File: src/rtl/uart_pkg.sv
// Shared UART definitions: byte width and the transmit launch sequencer states.
package uart_pkg;

  localparam int unsigned UART_DATA_W = 8;

  typedef enum logic [1:0] {
    StIdle     = 2'd0,
    StLaunch   = 2'd1,
    StWaitBusy = 2'd2,
    StWaitDone = 2'd3
  } tx_state_e;

endpackage

File: src/rtl/sync_fifo.sv
// Single-clock FIFO with registered full/empty/count; writes when full and reads when
// empty are ignored, so callers may strobe freely.
module sync_fifo #(
  parameter int unsigned DEPTH  = 16,
  parameter int unsigned DATA_W = 8
) (
  input  logic                     clk,
  input  logic                     rst,
  input  logic                     wr_en,
  input  logic [DATA_W-1:0]        wr_data,
  input  logic                     rd_en,
  output logic [DATA_W-1:0]        rd_data,
  output logic                     full,
  output logic                     empty,
  output logic [$clog2(DEPTH):0]   count
);

  localparam int unsigned PtrW = $clog2(DEPTH);
  localparam int unsigned CntW = PtrW + 1;

  logic [DATA_W-1:0] mem [DEPTH];

  logic [PtrW-1:0] wr_ptr_q, wr_ptr_d;
  logic [PtrW-1:0] rd_ptr_q, rd_ptr_d;
  logic [CntW-1:0] count_q, count_d;
  logic            full_q, full_d;
  logic            empty_q, empty_d;
  logic            wr_fire;
  logic            rd_fire;

  assign wr_fire = wr_en & ~full_q;
  assign rd_fire = rd_en & ~empty_q;

  // DEPTH is a power of two, so pointer wrap is plain binary overflow.
  always_comb begin
    wr_ptr_d = wr_ptr_q;
    rd_ptr_d = rd_ptr_q;
    count_d  = count_q;
    if (wr_fire) begin
      wr_ptr_d = wr_ptr_q + PtrW'(1);
    end
    if (rd_fire) begin
      rd_ptr_d = rd_ptr_q + PtrW'(1);
    end
    unique case ({wr_fire, rd_fire})
      2'b10:   count_d = count_q + CntW'(1);
      2'b01:   count_d = count_q - CntW'(1);
      default: count_d = count_q;
    endcase
    full_d  = (count_d == CntW'(DEPTH));
    empty_d = (count_d == '0);
  end

  always_ff @(posedge clk or posedge rst) begin
    if (rst) begin
      wr_ptr_q <= '0;
      rd_ptr_q <= '0;
      count_q  <= '0;
      full_q   <= 1'b0;
      empty_q  <= 1'b1;
    end else begin
      wr_ptr_q <= wr_ptr_d;
      rd_ptr_q <= rd_ptr_d;
      count_q  <= count_d;
      full_q   <= full_d;
      empty_q  <= empty_d;
    end
  end

  // Storage is not reset; a flush only needs the pointers and count cleared.
  always_ff @(posedge clk) begin
    if (wr_fire) begin
      mem[wr_ptr_q] <= wr_data;
    end
  end

  assign rd_data = mem[rd_ptr_q];
  assign full    = full_q;
  assign empty   = empty_q;
  assign count   = count_q;

endmodule

File: src/rtl/uart_tx_fifo.sv
// Byte buffer in front of the UART transmitter: queues host bytes and launches them one
// at a time through the transmitter's start/busy handshake.
module uart_tx_fifo
  import uart_pkg::*;
#(
  parameter int unsigned DEPTH  = 16,
  parameter int unsigned DATA_W = UART_DATA_W
) (
  input  logic                     clk,
  input  logic                     rst,
  input  logic                     wr_en,
  input  logic [DATA_W-1:0]        wr_data,
  output logic                     full,
  output logic                     empty,
  output logic [$clog2(DEPTH):0]   count,
  output logic                     overflow,
  output logic                     tx_start,
  output logic [DATA_W-1:0]        tx_data,
  input  logic                     tx_busy,
  output logic                     idle
);

  tx_state_e         state_q;
  logic              pop;
  logic [DATA_W-1:0] head_data;

  sync_fifo #(
    .DEPTH  (DEPTH),
    .DATA_W (DATA_W)
  ) u_fifo (
    .clk     (clk),
    .rst     (rst),
    .wr_en   (wr_en),
    .wr_data (wr_data),
    .rd_en   (pop),
    .rd_data (head_data),
    .full    (full),
    .empty   (empty),
    .count   (count)
  );

  assign pop = (state_q == StIdle) & ~empty & ~tx_busy;

  // tx_start and tx_data are flops so nothing from the host side reaches the transmitter
  // combinationally; tx_data only changes on a pop, never while the transmitter is busy.
  always_ff @(posedge clk or posedge rst) begin
    if (rst) begin
      state_q  <= StIdle;
      tx_start <= 1'b0;
      tx_data  <= '0;
    end else begin
      tx_start <= 1'b0;
      unique case (state_q)
        StIdle: begin
          if (pop) begin
            tx_data  <= head_data;
            tx_start <= 1'b1;
            state_q  <= StLaunch;
          end
        end
        StLaunch: begin
          state_q <= StWaitBusy;
        end
        StWaitBusy: begin
          if (tx_busy) begin
            state_q <= StWaitDone;
          end
        end
        StWaitDone: begin
          if (!tx_busy) begin
            state_q <= StIdle;
          end
        end
        default: begin
          state_q <= StIdle;
        end
      endcase
    end
  end

  // A write against a full FIFO is dropped even if a pop frees a slot on the same edge.
  always_ff @(posedge clk or posedge rst) begin
    if (rst) begin
      overflow <= 1'b0;
    end else begin
      overflow <= wr_en & full;
    end
  end

  assign idle = empty & (state_q == StIdle) & ~tx_busy;

endmodule

File: config.mk
export PLATFORM = ihp-sg13g2
export DESIGN_NAME = uart_tx_fifo
export DESIGN_NICKNAME = d
export VERILOG_FILES = /design/src/rtl/uart_pkg.sv /design/src/rtl/sync_fifo.sv /design/src/rtl/uart_tx_fifo.sv
export SDC_FILE = /design/constraint.sdc
export NUM_CORES = 1
export LEC_CHECK = 0
export ABC_CLOCK_PERIOD_IN_PS = 1100
export BUFFER_PORTS_ARGS = -buffer_cell sg13g2_buf_2
export CORE_ASPECT_RATIO = 0.5
export CORE_MARGIN = 20
export CORE_UTILIZATION = 40
export CTS_CLUSTER_DIAMETER = 200
export CTS_CLUSTER_SIZE = 4
export DETAILED_ROUTE_END_ITERATION = 12
export GPL_ROUTABILITY_DRIVEN = 0
export PLACE_DENSITY_LB_ADDON = 0.08
export SLEW_MARGIN = 20
export SYNTH_ARGS = -nofsm -noshare
export SYNTH_HDL_FRONTEND = slang
export SYNTH_HIERARCHICAL = 1
export SYNTH_SLANG_ARGS = --single-unit
File: constraint.sdc
create_clock -name clk -period 1.1 [get_ports clk]
set_input_delay 0.11 -clock clk [delete_from_list [all_inputs] [get_ports clk]]
set_output_delay 0.11 -clock clk [all_outputs]
set_load 0.05 [all_outputs]
# ---- Word-level counts from Yosys, hierarchy flattened
# Memories as Yosys holds them, arrays and structs flattened. A register that Yosys moved wholly into a read port is not among the register bits.
# Index checks and enable logic that the tools add are counted.
dict set report word_totals {
  wordCells 45
  register_bits 19
  ramBits 128
  out_inout_bits 18
  memories 1
  latch_bits 0
  inputBits 12
  romBits 0
}
dict set report classes {
  bitwise 10
  n_addsub 4
  n_eq_ne 9
  n_lt_le_gt_ge 0
  n_shift 0
  reduce_logical 4
  div 0
  muxes 9
  n_mul 0
}
# name depth word_bits read_ports rd_clocked_by_memory_dff wr line
set mem_list {}
lappend mem_list {u_fifo.mem 16 8 1 1 1 sync_fifo.sv:21} ;# logic [DATA_W-1:0] mem [DEPTH];
# op count
set ops {}
lappend ops {{$pmux W5 S2} 1}
lappend ops {{$add A4 B1 Y4 const B} 2}
lappend ops {{$pmux W2 S4} 1}
lappend ops {{$and A1 B1 Y1} 7}
lappend ops {{$eq A2 B2 Y1 const B} 3}
lappend ops {{$mux W2} 3}
lappend ops {{$add A5 B1 Y5 const B} 1}
lappend ops {{$eq A5 B5 Y1 const B} 1}
lappend ops {{$logic_not A5 Y1} 1}
lappend ops {{$sub A5 B1 Y5 const B} 1}
lappend ops {{$eq A2 B1 Y1 const B} 2}
lappend ops {{$mux W1} 4}
lappend ops {{$ne A2 B2 Y1 const B} 2}
lappend ops {{$not A1 Y1} 3}
lappend ops {{$reduce_and A3 Y1} 1}
lappend ops {{$logic_not A2 Y1} 1}
lappend ops {{$ne A2 B1 Y1 const B} 1}
lappend ops {{$reduce_and A2 Y1} 1}

# ---- Logic depth before layout (Yosys ltp)
dict set report depth {
  depth_word 7
  depth_mapped 8
  ltp_nobuf 7
}

# ---- Hierarchy
# The synthesis kept the hierarchy.
# module n_inst cells_each seq_area_each_um2 area_each_um2
set modules_own_cells {}
lappend modules_own_cells {sync_fifo 1 478 7005.4 12560.9}
lappend modules_own_cells {uart_tx_fifo 1 30 587.9 847.3}

# ---- Worst setup path before layout
# OpenSTA, ideal clock, no wires.
dict set report synth_timing {
  kind {register -> register}
  startpoint {reg u_fifo.empty_q (netlist: u_fifo/empty)}
  endpoint {reg u_fifo.empty_q (netlist: u_fifo/empty)}
  setup_ns 0.120
  synth_period_minus_slack_ns 1.333
  arrival_time_ns 1.213
  path_buffers 1
  stages_incl_launch_ff 9
  setup_slack_ns -0.233
  t_required_ns 0.980
  path_cell_list {dfrbpq_1 -> inv_1 -> nor4_2 -> buf_8 -> nand2_2 -> nor4_2 -> a22oi_1 -> xnor2_1 -> nand2b_1}
}
dict set report synth_via {
  elab_chain_len 7
  word_cells_on_any_way 8
  cone_classes {eq/ne (2); mux (1); bitwise (4); reduce/logical (1)}
}
# item line
set synth_lines {}
lappend synth_lines {{start: declaration} sync_fifo.sv:27} ;# logic empty_q, empty_d;
lappend synth_lines {{start signal: assignment} sync_fifo.sv:66} ;# empty_q <= empty_d;
lappend synth_lines {{$not A1 Y1 (*)} uart_tx_fifo.sv:42} ;# assign pop = (state_q == StIdle) & ~empty & ~tx_busy;
lappend synth_lines {{$and A1 B1 Y1 (*) (2 in series)} uart_tx_fifo.sv:42}
lappend synth_lines {{net pop} uart_tx_fifo.sv:24} ;# logic pop;
lappend synth_lines {{$and A1 B1 Y1 (*)} sync_fifo.sv:32} ;# assign rd_fire = rd_en & ~empty_q;
lappend synth_lines {{$eq A2 B1 Y1 / $eq A2 B2 Y1 (equally long branches)} sync_fifo.sv:45} ;# unique case ({wr_fire, rd_fire})
lappend synth_lines {{$pmux W5 S2 (*)} sync_fifo.sv:45}
lappend synth_lines {{net u_fifo.count_d[4]} sync_fifo.sv:25} ;# logic [CntW-1:0] count_q, count_d;
lappend synth_lines {{$logic_not A5 Y1 (*)} sync_fifo.sv:51} ;# empty_d = (count_d == '0);
# The timed path passes the listed nets; every way through them passes the cells marked *.
# A chain may end at the register's enable or synchronous reset.

# ---- Worst setup path after layout
dict set report layout_timing {
  startpoint {reg state_q[1]}
  endpoint {reg u_fifo.full_q (netlist: u_fifo/full)}
}
dict set report layout_via {
  elab_chain_len 7
  word_cells_on_any_way 8
  cone_classes {eq/ne (3); mux (1); bitwise (3); reduce/logical (1)}
}
# item line
set layout_lines {}
lappend layout_lines {{start: declaration} uart_tx_fifo.sv:23} ;# tx_state_e state_q;
lappend layout_lines {{start signal: assignment} uart_tx_fifo.sv:48} ;# state_q <= StIdle;
lappend layout_lines {{start signal: assignment} uart_tx_fifo.sv:58} ;# state_q <= StLaunch;
lappend layout_lines {{start signal: assignment} uart_tx_fifo.sv:62} ;# state_q <= StWaitBusy;
lappend layout_lines {{$logic_not A2 Y1 (*)} uart_tx_fifo.sv:42}
lappend layout_lines {{$and A1 B1 Y1 (*) (2 in series)} uart_tx_fifo.sv:42}
lappend layout_lines {{$and A1 B1 Y1 (*)} sync_fifo.sv:32}
lappend layout_lines {{$eq A2 B1 Y1 / $eq A2 B2 Y1 (equally long branches)} sync_fifo.sv:45}
lappend layout_lines {{$pmux W5 S2 (*)} sync_fifo.sv:45}
lappend layout_lines {{$eq A5 B5 Y1 (*)} sync_fifo.sv:50} ;# full_d = (count_d == CntW'(DEPTH));
lappend layout_lines {{net u_fifo.full_d} sync_fifo.sv:26} ;# logic full_q, full_d;
lappend layout_lines {{end signal: assignment} sync_fifo.sv:65} ;# full_q <= full_d;
lappend layout_lines {{end: declaration} sync_fifo.sv:26}
# Marks and branches as above.

==> results_dict.tcl <==
set metrics [dict create \
    outcome "complete, but fails checks" \
    violations "max-fanout violations, negative setup slack" \
    placed_cell_area_um2 14900 \
    wl_metal3_mm 11.3 \
    diodes 0 \
    end_kind "register" \
    place_ws_ps -117 \
    die_h_um 169 \
    slew_headroom_pct 89.2 \
    fin_skew_ps 4.71 \
    grt_usage_pct 6.16 \
    cts_root_buf "buf_8" \
    drive_above_1_share_pct 20.2 \
    setup_ws_ps -37.7 \
    ios 30 \
    layout.cells.most_common "dfrbpq_1" \
    start_kind "register" \
    routedWlPerCell_um 29.6 \
    cts_tree "built" \
    critPathMaxStageDelay_ps 200 \
    start_util_pct 41.5 \
    synthCells 508 \
    ys_seq_area_share_pct 56.6 \
    slew_violations 0 \
    rsz0062_at_grt "true" \
    layout.cells.non_filler 778 \
    synth_ff_type "dfrbpq_1" \
    worst-path-max-fanout 6 \
    clk_pin_slew_worst_paths_ps 20 \
    critPathSlowestCell "nor4_1" \
    vias 4382 \
    grt_pass1_vias 4905 \
    portBuffers 29 \
    drc 0 \
    die_width_um 299 \
    critPathTopFamily "simple AND/OR/NAND/NOR gates" \
    cts_buffers 49 \
    synthXorXnorAreaFrac_pct 1.52 \
    vdd.ir_drop.worst_v 0.0212 \
    worst_pin_slew_ps 271 \
    grt.overflow.total 0 \
    crit_arrival_ps 1390 \
    min_path_type "input pin to register" \
    layout_common_cells "151 x dfrbpq_1, 145 x mux2_1, 128 x tiehi, 64 x buf_8, 53 x buf_1" \
    grt_start_max_net_pins 17 \
    worstSetupPathType "register to register" \
    dp.cells 702 \
    routed_wl_mm 23.0 \
    synth_top_area_share_pct 56.6 \
    synth_seq_cells 155 \
    synth_area_leaders "dfrbpq_1 57%, mux2_1 20%, mux4_1 8.0%" \
    ant_nets 0 \
    dp_hpwl_mm 16.7 \
    yosysTopAreaCell "dfrbpq_1" \
    dr.pass1.iters 4 \
    crit_buf_inv 0 \
    cp_common_cell "a21o_1" \
    max_clock_freq_mhz 879 \
    ys_warn_count 4 \
    synth_comb_area_leader "multiplexers" \
    avgSynthCellArea_um2 26.4 \
    hold_violations 0 \
    maxCapViolCount 0 \
    drt_iter0_drc 128 \
    synthToLayoutAreaGrowth_pct 26.6 \
    cts.sinks 155 \
    setup_tns_ps -280 \
    dieArea_um2 50700 \
    num_rows 33 \
    cp.required_ps 1350 \
    finish.utilization_pct 52.6 \
    synthSimpleGateAreaFrac_pct 5.72 \
    synth_cell_types 33 \
    power_leakage_nw 1100 \
    core_area_um2 32300 \
    synth-compound-area-share_pct 2.10 \
    finalCritPeriodShare_pct 103 \
    clk_latency_ps 370 \
    nets 786 \
    finalSetupViolCount 16 \
    netlist_area_um2 13400 \
    muxShareOfSynthArea_pct 27.6 \
    clk_path_buf_depth 3 \
    final_area_um2 17000 \
    fin_crit_ps 1140 \
    wirelength_metal2_mm 11.6 \
    path_cells "nor4_2 -> nand2_2 -> nor4_1 -> a21o_1 -> a21o_1 -> and2_1" \
    metal4WireLength_um 153 \
    drv_fanout 1 \
    grt_pass1_wl_mm 35.1 \
    pwr_density_cell_nw_per_um2 1510 \
    antenna_found_initial 0 \
    h-tree-depth 5 \
    n_tap_cell 0 \
    vias_per_cell 5.63 \
    fillers 1670 \
]
-- sequential cells by signal, indices dropped and copies added, names as in the netlist --
register and cells:
u_fifo/mem 128, tx_data 8, u_fifo/count 5, u_fifo/rd_ptr_q 4, u_fifo/wr_ptr_q 4, state_q 2, overflow 1, tx_start 1
u_fifo/empty 1, u_fifo/full 1
-- tightest hold or removal path, stage by stage --
cell    delay [ps]
buf_2           60
buf_1           90
a21o_1         120
-- repair_timing --
| item | in CTS | in global routing |
|---|---|---|
| hold buffers | 9 | 0 |
| pin swaps | 8 | 21 |
| gates resized for setup | 13 | 30 |
| endpoints found under the hold margin | 25 | 0 |
| setup buffers | 3 | 9 |
| endpoints found under the setup margin | 34 | 129 |
-- cell usage after synthesis (5+ instances only) --
library cell and instances:
mux4_1 28, a22oi_1 5, nor2_1 15, dfrbpq_1 155
nand2b_1 12, inv_1 8, o21ai_1 11, dlygate4sd1_1 7
buf_4 10, nor3_1 13, buf_8 19, mux2_1 145
xnor2_1 12, and2_1 5, buf_2 10, nand2_1 7
a21oi_1 5
-- path summary, 6_finish.rpt --
check                                                       to                      start  cells after the start  slack [ps]
worst max register to register           u_fifo/full$_DFF_PP0_     state_q[1]$_DFFE_PP0P_                      6         -40
worst min register to register       u_fifo/count[4]$_DFF_PP0_  u_fifo/count[4]$_DFF_PP0_                      1         310
min in group asynchronous                u_fifo/full$_DFF_PP0_                        rst                      2         120
worst min-delay path                    state_q[0]$_DFFE_PP0P_                    tx_busy                      3          50
worst max-delay path                     u_fifo/full$_DFF_PP0_     state_q[1]$_DFFE_PP0P_                      6         -40
max in group asynchronous       u_fifo/rd_ptr_q[0]$_DFFE_PP0P_                        rst                      3         740
-- cells by family (layout without fill, tap and decap cells) --
logic type | Yosys count | in the layout
mux | 173 | 173
flops | 155 | 155
simple gates | 80 | 80
buf+inv | 58 | 201
compound gates | 27 | 27
xor+xnor | 14 | 14
other cells | 1 | 128
-- layer usage --
metal | GRT usage, % | part of all wire [%] | vias up
Metal5 | 0 | 0 | -
Metal2 | 13.8 | 50 | 1958
Metal1 | - | - | 2385
Metal4 | 0 | 0.66 | 0
Metal3 | 11.1 | 49 | 39
-- power by group --
part,switching [mW],internal [mW],total [mW]
clock network,1.95,4.33,6.28
registers,1.10,11.3,12.4
logic,2.72,4.29,7.01
-- per-stage QoR --
stage               hold slack [ps]  total power, mW
floorplan                       197             17.2
global placement                308             19.0
detailed placement              308             19.0
CTS                            18.7             25.4
global route                   26.8             26.8
finish                         49.8             25.7
-- layout make-up --
type	count	area [um2]	share of cell area (%)
clock buffer	50	1510	8.90
clock inverter	5	27.2	0.160
inverter	8	58.1	0.342
multi-input combinational	294	5020	29.6
sequential	155	7600	44.8
tie	128	929	5.47
timing repair buffer	138	1830	10.8
(Power assumes the default switching activity.)
